==> config.mk <==
export PLATFORM = asap7
export DESIGN_NAME = run_monitor
export DESIGN_NICKNAME = d
export VERILOG_FILES = /design/src/rtl/run_monitor.sv
export SDC_FILE = /design/constraint.sdc
export NUM_CORES = 1
export LEC_CHECK = 0
export ABC_AREA = 0
export BUFFER_PORTS_ARGS = -buffer_cell BUFx3_ASAP7_75t_R
export CAP_MARGIN = 10
export CORE_MARGIN = 1.2
export CORE_UTILIZATION = 35
export CORNER = TC
export CTS_CLUSTER_SIZE = 40
export DETAILED_ROUTE_END_ITERATION = 6
export SLEW_MARGIN = 10
export SYNTH_ARGS = -nofsm -noshare
export SYNTH_HDL_FRONTEND = slang
export SYNTH_SLANG_ARGS = --single-unit
==> constraint.sdc <==
# times in ps, capacitances in fF
create_clock -name clk -period 485 [get_ports clk]
set_input_delay 97 -clock clk [delete_from_list [all_inputs] [get_ports clk]]
set_output_delay 97 -clock clk [all_outputs]
set_load 5 [all_outputs]
==> src/rtl/run_monitor.sv <==
// run_monitor: end-of-program monitor and memory dump sequencer.
//
// Taps the instruction fetch bus and counts RUN cycles until the halt word
// is fetched or the cycle budget runs out. After a halt it waits a fixed
// number of drain cycles, then reads DUMP_WORDS words of data memory through
// a synchronous read port and streams them out over valid/ready.
//
// Build option: RUN_MONITOR_DUMP_EN
//   defined   - DRAIN is followed by the memory dump (DUMP_RD/DUMP_OUT).
//   undefined - DRAIN goes straight to DONE; the dump port outputs are
//               tied to 0 and out_ready/dump_rd_data are ignored.
//
// Ports:
//   clk, reset (async, active low)     clock and reset
//   start                              begin a run (IDLE/DONE/TIMEOUT only)
//   inst_valid, inst                   fetch bus tap
//   dump_rd_en, dump_addr              DMEM read strobe and word address
//   dump_rd_data                       DMEM read data, one cycle after strobe
//   out_valid, out_ready               dump stream handshake
//   out_data, out_index                dumped word and its address
//   busy, done, timeout                status (RUN..DUMP / DONE / TIMEOUT)
//   cycle_count                        RUN cycle count, frozen after halt
//
// state    | meaning
// IDLE     | waiting for start after reset
// RUN      | program executing, counting cycles, watching for halt
// DRAIN    | halt seen, letting the pipeline settle
// DUMP_RD  | read strobe issued for dump_addr
// DUMP_OUT | word presented on the output, waiting for out_ready
// DONE     | dump complete (sticky until start)
// TIMEOUT  | cycle budget exhausted without halt (sticky until start)

module run_monitor #(
  parameter int DATA_W         = 32,
  parameter int ADDR_W         = 8,
  parameter int CNT_W          = 32,
  parameter logic [DATA_W-1:0] HALT_WORD = '0,
  parameter int TIMEOUT_CYCLES = 100,
  parameter int DRAIN_CYCLES   = 5,
  parameter int DUMP_WORDS     = 8
) (
  input  logic              clk,
  input  logic              reset,
  input  logic              start,
  input  logic              inst_valid,
  input  logic [DATA_W-1:0] inst,
  output logic              dump_rd_en,
  output logic [ADDR_W-1:0] dump_addr,
  input  logic [DATA_W-1:0] dump_rd_data,
  output logic              out_valid,
  input  logic              out_ready,
  output logic [DATA_W-1:0] out_data,
  output logic [ADDR_W-1:0] out_index,
  output logic              busy,
  output logic              done,
  output logic              timeout,
  output logic [CNT_W-1:0]  cycle_count
);

  localparam int DRAIN_W = (DRAIN_CYCLES > 1) ? $clog2(DRAIN_CYCLES) : 1;
  localparam logic [DRAIN_W-1:0] DRAIN_LOAD   = DRAIN_W'(DRAIN_CYCLES - 1);
  localparam logic [CNT_W-1:0]   TIMEOUT_LAST = CNT_W'(TIMEOUT_CYCLES - 1);

  typedef enum logic [2:0] {
    IDLE, RUN, DRAIN, DUMP_RD, DUMP_OUT, DONE, TIMEOUT
  } state_t;

  state_t             state;
  logic [DRAIN_W-1:0] drain_cnt;
  logic               halt_seen;
  logic               last_word;

  assign halt_seen = inst_valid && (inst == HALT_WORD);

  always_ff @(posedge clk or negedge reset) begin
    if (!reset) begin
      state       <= IDLE;
      cycle_count <= '0;
      drain_cnt   <= '0;
    end else begin
      case (state)
        IDLE, DONE, TIMEOUT: begin
          if (start) begin
            state       <= RUN;
            cycle_count <= '0;
          end
        end
        RUN: begin
          // Halt wins over timeout when both land on the same cycle.
          if (halt_seen) begin
            state     <= DRAIN;
            drain_cnt <= DRAIN_LOAD;
          end else if (cycle_count == TIMEOUT_LAST) begin
            state <= TIMEOUT;
          end else if (cycle_count != '1) begin
            cycle_count <= cycle_count + CNT_W'(1);
          end
        end
        DRAIN: begin
          if (drain_cnt == '0) begin
`ifdef RUN_MONITOR_DUMP_EN
            state <= DUMP_RD;
`else
            state <= DONE;
`endif
          end else begin
            drain_cnt <= drain_cnt - DRAIN_W'(1);
          end
        end
`ifdef RUN_MONITOR_DUMP_EN
        DUMP_RD: state <= DUMP_OUT;
        DUMP_OUT: begin
          if (out_ready) state <= last_word ? DONE : DUMP_RD;
        end
`endif
        default: state <= IDLE;
      endcase
    end
  end

  assign busy    = (state == RUN) || (state == DRAIN) ||
                   (state == DUMP_RD) || (state == DUMP_OUT);
  assign done    = (state == DONE);
  assign timeout = (state == TIMEOUT);

`ifdef RUN_MONITOR_DUMP_EN
  logic [ADDR_W-1:0] addr_q;
  logic [ADDR_W-1:0] index_q;
  logic [DATA_W-1:0] data_q;
  logic              valid_q;
  logic              fresh_q;

  assign last_word = (addr_q == ADDR_W'(DUMP_WORDS - 1));

  // Read data arrives during the first DUMP_OUT cycle (fresh_q) and is only
  // guaranteed for that cycle, so it is passed straight through then and held
  // in data_q for any further cycles of back-pressure.
  always_ff @(posedge clk or negedge reset) begin
    if (!reset) begin
      addr_q  <= '0;
      index_q <= '0;
      data_q  <= '0;
      valid_q <= 1'b0;
      fresh_q <= 1'b0;
    end else begin
      fresh_q <= (state == DUMP_RD);
      if (fresh_q) data_q <= dump_rd_data;
      case (state)
        IDLE, DONE, TIMEOUT: begin
          if (start) begin
            addr_q  <= '0;
            valid_q <= 1'b0;
          end
        end
        DUMP_RD: begin
          valid_q <= 1'b1;
          index_q <= addr_q;
        end
        DUMP_OUT: begin
          if (out_ready) begin
            valid_q <= 1'b0;
            if (!last_word) addr_q <= addr_q + ADDR_W'(1);
          end
        end
        default: ;
      endcase
    end
  end

  assign dump_rd_en = (state == DUMP_RD);
  assign dump_addr  = addr_q;
  assign out_valid  = valid_q;
  assign out_index  = index_q;
  assign out_data   = fresh_q ? dump_rd_data : data_q;
`else
  logic unused_dump;

  assign last_word   = 1'b0;
  assign unused_dump = ^{out_ready, dump_rd_data, last_word, ADDR_W'(DUMP_WORDS - 1)};
  assign dump_rd_en  = 1'b0;
  assign dump_addr   = '0;
  assign out_valid   = 1'b0;
  assign out_index   = '0;
  assign out_data    = '0;
`endif

endmodule

After elaboration in Yosys (flattened, before gate mapping)
Cells that the tools add are included.
W data, S select, Z words.
{ "word_totals": {"regBits": 38, "input_bits": 69, "output_inout_bits": 85} }
{ "op_classes": {"add_sub_neg": 2, "eq_ne": 16, "muxes": 13, "reduce_logical": 13} }
{ "ops": {"columns": ["cell", "count"], "rows": [
  ["$mux W32", 4],
  ["$pmux W32 S2", 1],
  ["$add A32 B1 Y32 const B", 1],
  ["$eq A32 B7 Y1 const B", 1],
  ["$logic_not A32 Y1", 1],
  ["$ne A32 B32 Y1 const B", 1],
  ["$mux W3", 6],
  ["$ne A2 B2 Y1 const B", 7],
  ["$eq A3 B3 Y1 const B", 3],
  ["$pmux W3 S3", 1],
  ["$eq A3 B2 Y1 const B", 2],
  ["$logic_not A3 Y1", 2],
  ["$pmux W3 S2", 1],
  ["$reduce_and A3 Y1", 2],
  ["$reduce_and A5 Y1", 1],
  ["$reduce_bool A2 Y1", 2],
  ["$eq A3 B1 Y1 const B", 1],
  ["$logic_or A1 B1 Y1", 3],
  ["$ne A3 B3 Y1 const B", 1],
  ["$reduce_or A3 Y1", 1],
  ["$sub A3 B1 Y3 const B", 1],
  ["$logic_and A1 B1 Y1", 1]
]} }

Depth between registers and ports, before layout
Gate-level depths: netlist (run 1).
{ "depth": {"ltp_word": 5, "depth_mapped": 9, "depth_no_buf": 7} }

Worst setup path before layout (run 1)
No wires, ideal clock.
{ "synth_timing": {"path_kind": "input port to flip-flop", "startpoint": "in inst[13]", "endpoint": "reg cycle_count[21]", "setup_time_ps": 27.6, "t_arrival_ps": 368.8, "required_ps": 457.4, "path_slack_ps": 88.5, "stages": 8, "path_cell_list": "OR4x1 OR5x1 OR4x1 OA21x2 AO21x1 AND2x2 BUFx2 AOI22x1"} }
{ "synth_via": {"elab_chain_cells": 4} }
{ "synth_lines": {"columns": ["element", "line", "text"], "rows": [
  ["from (decl)", "46", "input logic [DATA_W-1:0] inst,"],
  ["$logic_not A32 Y1", "73", "assign halt_seen = inst_valid && (inst == HALT_WORD);"],
  ["$logic_and A1 B1 Y1", "73", null],
  ["$ne A2 B2 Y1 (no line)", null, null],
  ["$reduce_and A5 Y1 (no line)", null, null],
  ["to (signal assigned)", "96", "cycle_count <= cycle_count + CNT_W'(1);"],
  ["to (decl)", "57", "output logic [CNT_W-1:0] cycle_count"]
]} }
No other way between the ends.
A chain may end at the register's enable or synchronous reset.

Final worst setup path (run 1)
{ "layout_timing": {"startpoint": "reg cycle_count[4]", "endpoint": "reg cycle_count[1]"} }
{ "layout_via": {"elab_chain_cells": 3} }
{ "layout_lines": {"columns": ["element", "line"], "rows": [
  ["$ne A32 B32 Y1 or $eq A32 B7 Y1 (tied branches)", "95, 93"],
  ["$ne A2 B2 Y1 (no line)", null],
  ["$reduce_and A5 Y1 (no line) (*)", null]
]} }
Mark *: on every way between the ends. The rest lies on a longest branch, timed or not.

==> out/metrics.yaml, run 1 <==
hpwl_um: 775.5
cts_tree: "built"
timing.critical_path.from: "cycle_count[4]$_DFFE_PN0P_"
hold_path.class: "in2async"
drt-pass1-iter-count: 4
coreArea_um2: 113.7
outcome: "finished, final reports clean"
layout_common_cells: "BUFx3 (77), TIELOx1 (50), INVx1 (44)"
fin_ws_ps: 37.60
clock_latency_ps: 57
final_layout_size_suffix_gt1_frac: 0.2784
port_buffers: 70
area_growth_pct: 21.16
num_rows: 39
synth_cell_type_count: 27
reg2reg_depth: 7
ys_seq_area_frac: 0.3496
cts_root_buf: "BUFx4"
dp_slack_ps: 43.98
track_usage: 0.06891
synth-seq-cells: 38
synth_warnings: 1
ant_nets: 0
tightest_slew_ps: 118.1
antennaDiodeCount: 0
tns_ps: 0
first_global_vias: 3307
synth_area_per_cell_um2: 0.1205
post-route-util: 0.4390
drcViolationCount: 0
grt_max_degree: 39
cts_buffers: 5
worstReg2RegEnd: "cycle_count[1]$_DFFE_PN0P_"
r2r_slack_ps: 38
final_nets: 517
num_io_pins: 154
postCtsSetupBuffers: 0
chipHeight_um: 13.25
rsz0062_at_grt: "no"
crit_type: "reg2reg"
setup_viol_count_final: 0
wl_um: 1017
die_w_um: 13.25
num_vias: 3467
drt-m2-wl_um: 388
synthTopCellsByArea: "DFFASRHQNx1 (35%), BUFx2 (11%), OR4x1 (5.4%)"
drv_cap: 0
yosys.area.top_type_share: 0.3496
clock_skew_ps: 3.995
period_needed_ps: 447.4
total_power_mw: 0.2398
ir_drop_mv: 2.074
synth_area_um2: 41.20
power_density_nw_per_um2: 4804
postCtsHoldBufs: 0
startpoint_type: "flip-flop"
r2r-start: "cycle_count[4]$_DFFE_PN0P_"
post_drt_wl_per_cell_um: 1.930
hold_viol: 0
path_clk_slew_ps: 27
nFillCells: 620
routed_via_density: 6.579
cp-endpoint: "cycle_count[1]$_DFFE_PN0P_"
synth_area_leader_cell: "DFFASRHQNx1"
post-route-period-util: 0.9225
htreeDepth: 2
max_freq_ghz: 2.235
grt_pass1_wl_um: 1603
crit_fanout: 15
arrival_ps: 487
gp_congestion: 0.5457
dieArea_um2: 175.6
grt_overflow_total: 0
cts_buffer_depth: 2
endpoint_kind: "flip-flop"
synth_cells: 342
leakage_nw: 46.17
final-max-slew-violation-count: 0
clock_sink_count: 38
cts_resized: 0
mostFrequentLayoutCell: "BUFx3"
worstPathRequired_ps: 525
initial_core_util: 0.3623
max-slew-margin-rel: 0.6310
wl_m3_um: 448
drt_iter0_drc: 75
dr_wl_m4_um: 88
## final cells by class
type                    instances  area [µm²]  share of cell area
multi-input cells             194       19.97              0.4001
flip-flops and latches         38       14.41              0.2886
repair buffers                 77       6.736              0.1349
tie cells                      88       3.849             0.07710
well taps                      78       2.274             0.04556
inverters                      44       1.925             0.03855
clock buffers                   5      0.5103             0.01022
clock inverters                 3      0.2479            0.004965
## how the worst min path moves through the flow
stage | slack [ps] | endpoint | startpoint
after global placement | 67 | cycle_count[20]$_DFFE_PN0P_ | cycle_count[20]$_DFFE_PN0P_
final | 54 | cycle_count[25]$_DFFE_PN0P_ | reset
after global routing | 54 | cycle_count[21]$_DFFE_PN0P_ | reset
after CTS | 54 | cycle_count[21]$_DFFE_PN0P_ | reset
after floorplan | 61 | cycle_count[4]$_DFFE_PN0P_ | cycle_count[4]$_DFFE_PN0P_
after detailed placement | 67 | cycle_count[26]$_DFFE_PN0P_ | cycle_count[26]$_DFFE_PN0P_
## cell families (layout without fill, tap and decap cells)
| logic type | Yosys count | in the layout | synth area share |
|---|---|---|---|
| AOI/OAI and AO/OA | 79 | 79 | 0.2208 |
| xor gates and xnor gates | 1 | 1 | 0.003892 |
| buffers and inverters | 108 | 129 | 0.1635 |
| DFF | 38 | 38 | 0.3496 |
| other | 2 | 88 | 0.002123 |
| and+or+nand+nor | 114 | 114 | 0.2601 |
## per-layer routing
layer,track usage,part of all wire,vias to the layer above
M1,-,-,1280
M2,0.1567,0.38,1827
M3,0.1247,0.44,269
M4,0.02073,0.087,91
M5,0.03806,0.090,0
M6,0,0,0
M7,0,0,-
## worst max-delay path: stages, from the launching register on
cell	delay, ps
DFFASRHQNx1	77
OR5x1	71
OR4x1	64
OR3x1	62
NOR2x1	69
BUFx3	40
OR3x1	17
AO32x1	24
## cell usage after synthesis (all sizes together)
library cell	number
AND4	5
OAI22	2
AOI22	6
BUF	64
OR2	6
OAI21	11
AOI211	5
INV	44
AO21	16
OA21	18
NAND2	12
AO221	3
AND5	4
XNOR2	1
AND2	11
OR4	22
AOI21	6
AO32	8
NOR2	13
TIEHI	1
TIELO	1
AND3	9
OR5	8
OR3	24
OA211	4
DFFASRHQN	38
## stage by stage
stage	hold slack [ps]	cells	instance area (µm²)
after floorplan	60.74	428	44.96
after global placement	66.53	519	49.16
final	53.80	527	49.92
after global routing	54.36	527	49.92
after detailed placement	66.61	519	49.16
after CTS	53.79	527	49.92
## power by group
group	internal (mW)	total (mW)	switching, mW
sequential	0.0786	0.0856	0.00700
combinational	0.0373	0.0973	0.0601
clock	0.0216	0.0569	0.0353
## registers in the layout, indices dropped and copies added (netlist names)
name	flops
state	3
cycle_count	32
drain_cnt	3
Note: power is estimated with default switching activity, not from simulation.
==> inputs of run 2 (changes only) <==
--- a/config.mk
+++ b/config.mk
@@ -13,6 +13,7 @@
 export CORNER = TC
 export CTS_CLUSTER_SIZE = 40
 export DETAILED_ROUTE_END_ITERATION = 6
+export RECOVER_POWER = 50
 export SLEW_MARGIN = 10
 export SYNTH_ARGS = -nofsm -noshare
 export SYNTH_HDL_FRONTEND = slang
==> run 2 against run 1 <==
Compared with the run above:
- worst hold slack better by 11 ps
- sequential share of layout area up 0.15 points
- via count about the same
- fmax up 0.47%
- global-route usage unchanged
- clock power about the same
- flip-flop and latch count unchanged
- combinational power down 1%
- final cell count unchanged
- non-clock buffer count unchanged
==> out/metrics.yaml, run 2 (synthesis gave the netlist of run 1 again) <==
area_growth_pct: 20.52
top_regs: "cycle_count (32), drain_cnt (3), state (3)"
whs_path_depth: 1
tns_ps: 0  # unchanged
num_vias: 3469  # +0.058%
setup_viol_count_final: 0  # unchanged
r2r_slack_ps: 40  # +2 ps
largest_reg_flops: 32  # unchanged
layout_common_cells: "BUFx3 (59), TIELOx1 (50), INVx1 (44)"
hp-start: "cycle_count[4]$_DFFE_PN0P_"
drt-m2-wl_um: 384  # -1.0%
routed_via_density: 6.583  # about the same
path_cells: "OR5x1 > OR4x1 > OR3x1 > NOR2x1 > BUFx3 > OR3x1 > AO32x1"
power.share.clock: 0.239  # +0.002
antennaDiodeCount: 0  # unchanged
final-max-slew-violation-count: 0  # unchanged
seq_power_share: 0.358  # about the same
hold_path.class: "reg2reg"
cts_root_buf: "BUFx4"
dieArea_um2: 175.6  # unchanged
coreArea_um2: 113.7  # unchanged
cts_resized: 0  # unchanged
fin_ws_ps: 39.69  # +2.097 ps
crit_type: "reg2reg"
grt_overflow_total: 0  # unchanged
initial_core_util: 0.3623  # unchanged
first_global_vias: 3307  # unchanged
mostFrequentLayoutCell: "BUFx3"
leakage_nw: 44.97  # -2.6%
wl_m3_um: 447  # -0.22%
ant_nets: 0  # unchanged
period_needed_ps: 445.3  # -2.097 ps
max-slew-margin-rel: 0.4610  # -0.1700
tightest_slew_ps: 172.5  # +54.41 ps
startpoint_type: "flip-flop"
grt_max_degree: 39  # unchanged
gp_congestion: 0.5457  # unchanged
outcome: "finished, final reports clean"
wl_um: 1024  # +0.69%
htreeDepth: 2  # unchanged
p_switching_mw: 0.1024  # about the same
cts_buffers: 5  # unchanged
drt-pass1-iter-count: 4  # unchanged
r2r-start: "cycle_count[4]$_DFFE_PN0P_"
endpoint_kind: "flip-flop"
grt_pass1_wl_um: 1603  # unchanged
clock_latency_ps: 57  # about the same
cts_tree: "built"
post_drt_wl_per_cell_um: 1.943  # +0.69%
post-route-period-util: 0.9182  # -0.004324
fin_area_um2: 49.66  # -0.53%
clock_skew_ps: 3.940  # -0.05436 ps
critPathMaxStageDelay_ps: 77  # about the same
track_usage: 0.06891  # unchanged
reg2reg_depth: 7  # unchanged
dpl-instance-area_um2: 49.16  # unchanged
max_freq_ghz: 2.246  # +0.47%
die_w_um: 13.25  # unchanged
crit_top_cell: "OR3x1"
crit_fanout: 15  # unchanged
largest_register: "cycle_count"
ir_drop_mv: 2.094  # +0.95%
hold_viol: 0  # unchanged
final_nets: 517  # unchanged
clock_sink_count: 38  # unchanged
drv_cap: 0  # unchanged
arrival_ps: 485  # -2 ps
hpwl_um: 775.5  # unchanged
cp_slowest_cell: "DFFASRHQNx1"
worstPathRequired_ps: 525  # about the same
min_to: "cycle_count[4]$_DFFE_PN0P_"
switching_share: 0.4286  # +0.001848
rsz0062_at_grt: "no"
drt_iter0_drc: 61  # -19%
postCtsSetupBuffers: 0  # unchanged
worstReg2RegEnd: "cycle_count[1]$_DFFE_PN0P_"
dr_wl_m4_um: 99  # +13%
postCtsHoldBufs: 0  # unchanged
num_rows: 39  # unchanged
p_int_mw: 0.1365  # -0.69%
final_layout_size_suffix_gt1_frac: 0.2784  # unchanged
port_buffers: 70  # unchanged
chipHeight_um: 13.25  # unchanged
cts_buffer_depth: 2  # unchanged
drcViolationCount: 0  # unchanged
power_density_nw_per_um2: 4812  # +0.15%
dp_slack_ps: 43.98  # unchanged
path_clk_slew_ps: 27  # about the same
num_io_pins: 154  # unchanged
p_comb_frac: 0.403  # -0.003
-- run 2: changes by cell type in the layout (fill, tap and decap cells not counted) --
cell	previous run	this run
BUFx2	0	18
BUFx3	77	59
-- run 2: area by class of cell --
cell class / count / area [µm²]
clock buffer: 5 / 0.5103
inverter: 44 / 1.925
clock inverter: 3 / 0.2479
multi-input combinational: 194 / 19.97
tie: 88 / 3.849
timing repair buffer: 77 / 6.474
fill: 627 / 64.06
tap: 78 / 2.274
sequential: 38 / 14.41
-- run 2: per-stage QoR --
| step | std cells | hold slack [ps] | util | total power, mW |
|---|---|---|---|---|
| final | 527 | 64.97 | 0.4367 | 0.2390 |
| after global routing | 527 | 68.01 | 0.4367 | 0.2480 |
| after CTS | 527 | 53.79 | 0.4390 | 0.2412 |
| after detailed placement | 519 | 66.61 | 0.4323 | 0.1850 |
| after global placement | 519 | 66.53 | 0.4323 | 0.1847 |
| after floorplan | 428 | 60.74 | - | 0.1709 |
-- run 2: how the worst max path moves through the flow --
stage                                    start                     endpoint  slack (ps)  depth (start not counted)
floorplan                             inst[13]  cycle_count[21]$_DFFE_PN0P_          89                          8
global placement    cycle_count[1]$_DFFE_PN0P_   cycle_count[9]$_DFFE_PN0P_          45                          7
detailed placement  cycle_count[1]$_DFFE_PN0P_   cycle_count[9]$_DFFE_PN0P_          44                          7
CTS                 cycle_count[4]$_DFFE_PN0P_   cycle_count[1]$_DFFE_PN0P_          40                          7
global route        cycle_count[4]$_DFFE_PN0P_   cycle_count[1]$_DFFE_PN0P_          23                          7
finish              cycle_count[4]$_DFFE_PN0P_   cycle_count[1]$_DFFE_PN0P_          40                          7
-- run 2: power by group through the flow --
| stage | logic [mW] | clock network, mW | registers (mW) |
|---|---|---|---|
| after floorplan | 0.0844 | 0 | 0.0865 |
| after global placement | 0.0967 | 0 | 0.0880 |
| after detailed placement | 0.0971 | 0 | 0.0879 |
| after CTS | 0.0973 | 0.0583 | 0.0856 |
| after global routing | 0.101 | 0.0608 | 0.0861 |
| final | 0.0962 | 0.0571 | 0.0857 |
-- run 2: critical path, delay by kind of cell, from the launching register on --
kind	cells	cell delay, ps
AND/OR/NAND/NOR	5	281
flip-flops	1	77
buffers and inverters	1	40
AO/OA/AOI/OAI	1	24
-- run 2: layer usage --
layer | vias to the layer above | global-route usage | part of all wire
M6 | 0 | 0 | 0
M2 | 1831 | 0.1567 | 0.38
M1 | 1280 | - | -
M4 | 92 | 0.02073 | 0.097
M7 | - | 0 | 0
M3 | 266 | 0.1247 | 0.44
M5 | 0 | 0.03806 | 0.091
==> inputs of run 3 (changes only) <==
==> constraint.sdc (replaced) <==
# times in ps, capacitances in fF
create_clock -name clk -period 570 [get_ports clk]
set_input_delay 114 -clock clk [delete_from_list [all_inputs] [get_ports clk]]
set_output_delay 114 -clock clk [all_outputs]
set_load 5 [all_outputs]
==> run 3 against run 2 <==
Compared with the run above:
- core utilization is 0.19 points lower
- fmax is 5.3% lower
- via count is 1.2% lower
- clock power is 0.9% higher
- final cell count is 0.95% lower
- sequential power is 14% lower
- die area stayed put
- worst hold slack better by 0.96 ps
- design area is 0.44% lower
- non-clock buffer count is 5 lower
- flip-flop and latch count stayed put
- setup slack better by 60 ps
- critical endpoint is now cycle_count[14]$_DFFE_PN0P_
- largest power group unchanged
==> out/metrics.yaml, run 3 (synthesis gave the netlist of run 1 again) <==
outcome: "finished, final reports clean"
track_usage: 0.06843  # -0.0004736
crit_type: "reg2reg"
clock_sink_count: 38  # unchanged
coreArea_um2: 113.7  # unchanged
worstPathRequired_ps: 608  # +83 ps
dr_wl_m4_um: 96  # -3.0%
first_global_vias: 3208  # -3.0%
max-slew-margin-rel: 0.4538  # -0.007165
clock_latency_ps: 57  # about the same
r2r_slack_ps: 100  # +60 ps
hold_viol: 0  # unchanged
num_rows: 39  # unchanged
num_io_pins: 154  # unchanged
final_layout_size_suffix_gt1_frac: 0.2703  # -0.008126
wl_um: 1013  # -1.1%
area_growth_pct: 19.99
timing.critical_path.from: "cycle_count[0]$_DFFE_PN0P_"
drcViolationCount: 0  # unchanged
tightest_slew_ps: 174.8  # +2.293 ps
dieArea_um2: 175.6  # unchanged
cts_buffers: 5  # unchanged
critPathMaxStageDelay_ps: 86  # +9 ps
ir_drop_mv: 1.611  # -23%
drt-m2-wl_um: 375  # -2.3%
postCtsSetupBuffers: 0  # unchanged
post_drt_wl_per_cell_um: 1.941  # -0.13%
postCtsHoldBufs: 0  # unchanged
cts_root_buf: "BUFx4"
initial_core_util: 0.3623  # unchanged
critPathBufInv: 0  # -1
wl_m3_um: 456  # +2.0%
ant_nets: 0  # unchanged
routed_via_density: 6.567  # -0.24%
r2r-start: "cycle_count[0]$_DFFE_PN0P_"
top_regs: "cycle_count (32), drain_cnt (3), state (3)"
hold_path.class: "reg2reg"
setup_viol_count_final: 0  # unchanged
port_buffers: 70  # unchanged
largest_reg_flops: 32  # unchanged
cts_resized: 0  # unchanged
post-route-util: 0.4347  # -0.001923
mostFrequentLayoutCell: "BUFx3"
leakage_nw: 44.35  # -1.4%
nFillCells: 644  # +2.7%
hp-start: "cycle_count[4]$_DFFE_PN0P_"
grt_max_degree: 39  # unchanged
cp_slowest_cell: "DFFASRHQNx1"
crit_fanout: 18  # +3
num_vias: 3428  # -1.2%
gp_congestion: 0.5461  # about the same
htreeDepth: 2  # unchanged
endpoint_kind: "flip-flop"
die_w_um: 13.25  # unchanged
largest_register: "cycle_count"
layout_common_cells: "BUFx3 (55), TIELOx1 (50), INVx1 (44)"
chipHeight_um: 13.25  # unchanged
final_nets: 512  # -0.97%
post-route-period-util: 0.8247  # -0.09344
critPathTopFamily: "simple AND/OR/NAND/NOR gates"
power_density_nw_per_um2: 4281  # -11%
drt_iter0_drc: 89  # +46%
cts_tree: "built"
antennaDiodeCount: 0  # unchanged
clock_skew_ps: 4.533  # +0.5924 ps
startpoint_type: "flip-flop"
grt_overflow_total: 0  # unchanged
path_clk_slew_ps: 25  # -2 ps
period_needed_ps: 470.1  # +24.78 ps
path_cells: "OR5x1 > OR4x1 > OR3x1 > NOR2x1 > AO221x1 > OA211x2"
grt_pass1_wl_um: 1585  # -1.1%
rsz0062_at_grt: "no"
tns_ps: 0  # unchanged
drt-pass1-iter-count: 3  # -1
final-max-slew-violation-count: 0  # unchanged
drv_cap: 0  # unchanged
arrival_ps: 508  # +23 ps
hpwl_um: 764.9  # -1.4%
cts_buffer_depth: 2  # unchanged
max_freq_ghz: 2.127  # -5.3%
run 3: cell count changes in the layout (fill, tap and decap cells not counted), sizes merged:
cell  previous run  this run
BUF             82        80
INV             47        44
run 3: routing by layer:
metal	part of all wire	vias to the layer above	track usage
M7	0	-	0
M1	-	1270	-
M2	0.37	1828	0.1520
M4	0.095	85	0.02341
M6	0	0	0
M5	0.083	2	0.03417
M3	0.45	243	0.1276
run 3: where the power goes:
| group | switching (mW) | internal [mW] | total [mW] |
|---|---|---|---|
| Sequential | 0.00633 | 0.0670 | 0.0733 |
| Clock | 0.0268 | 0.0308 | 0.0576 |
| Combinational | 0.0504 | 0.0303 | 0.0808 |
| Total | 0.0836 | 0.128 | 0.212 |
run 3: cell type report:
class	instances	area [µm²]	share of cell area
clock buffers	8	0.9623	0.01946
well taps	78	2.274	0.04600
multi-input cells	194	19.97	0.4040
inverters	44	1.925	0.03893
repair buffers	72	6.051	0.1224
flip-flops and latches	38	14.41	0.2914
tie cells	88	3.849	0.07785
run 3: final timing paths:
check / endpoint / depth (start not counted)
worst max-delay path: cycle_count[14]$_DFFE_PN0P_ / 6
worst min-delay path: cycle_count[4]$_DFFE_PN0P_ / 1
worst max register to register: cycle_count[14]$_DFFE_PN0P_ / 6
worst min register to register: cycle_count[4]$_DFFE_PN0P_ / 1
max in group asynchronous: cycle_count[30]$_DFFE_PN0P_ / 1
min in group asynchronous: cycle_count[25]$_DFFE_PN0P_ / 1
run 3: per-stage QoR:
step	worst slack, ps	cells	cell area (µm²)	power [mW]	hold WS [ps]
2_1_floorplan	156.5	428	44.96	0.1454	60.74
3_3_place_gp	106.5	514	48.73	0.1563	66.48
3_5_place_dp	105.7	514	48.73	0.1567	67.37
4_1_cts	106.0	522	49.69	0.2134	66.92
5_1_grt	84.65	522	49.44	0.2194	69.06
6_report	99.91	522	49.44	0.2117	65.93
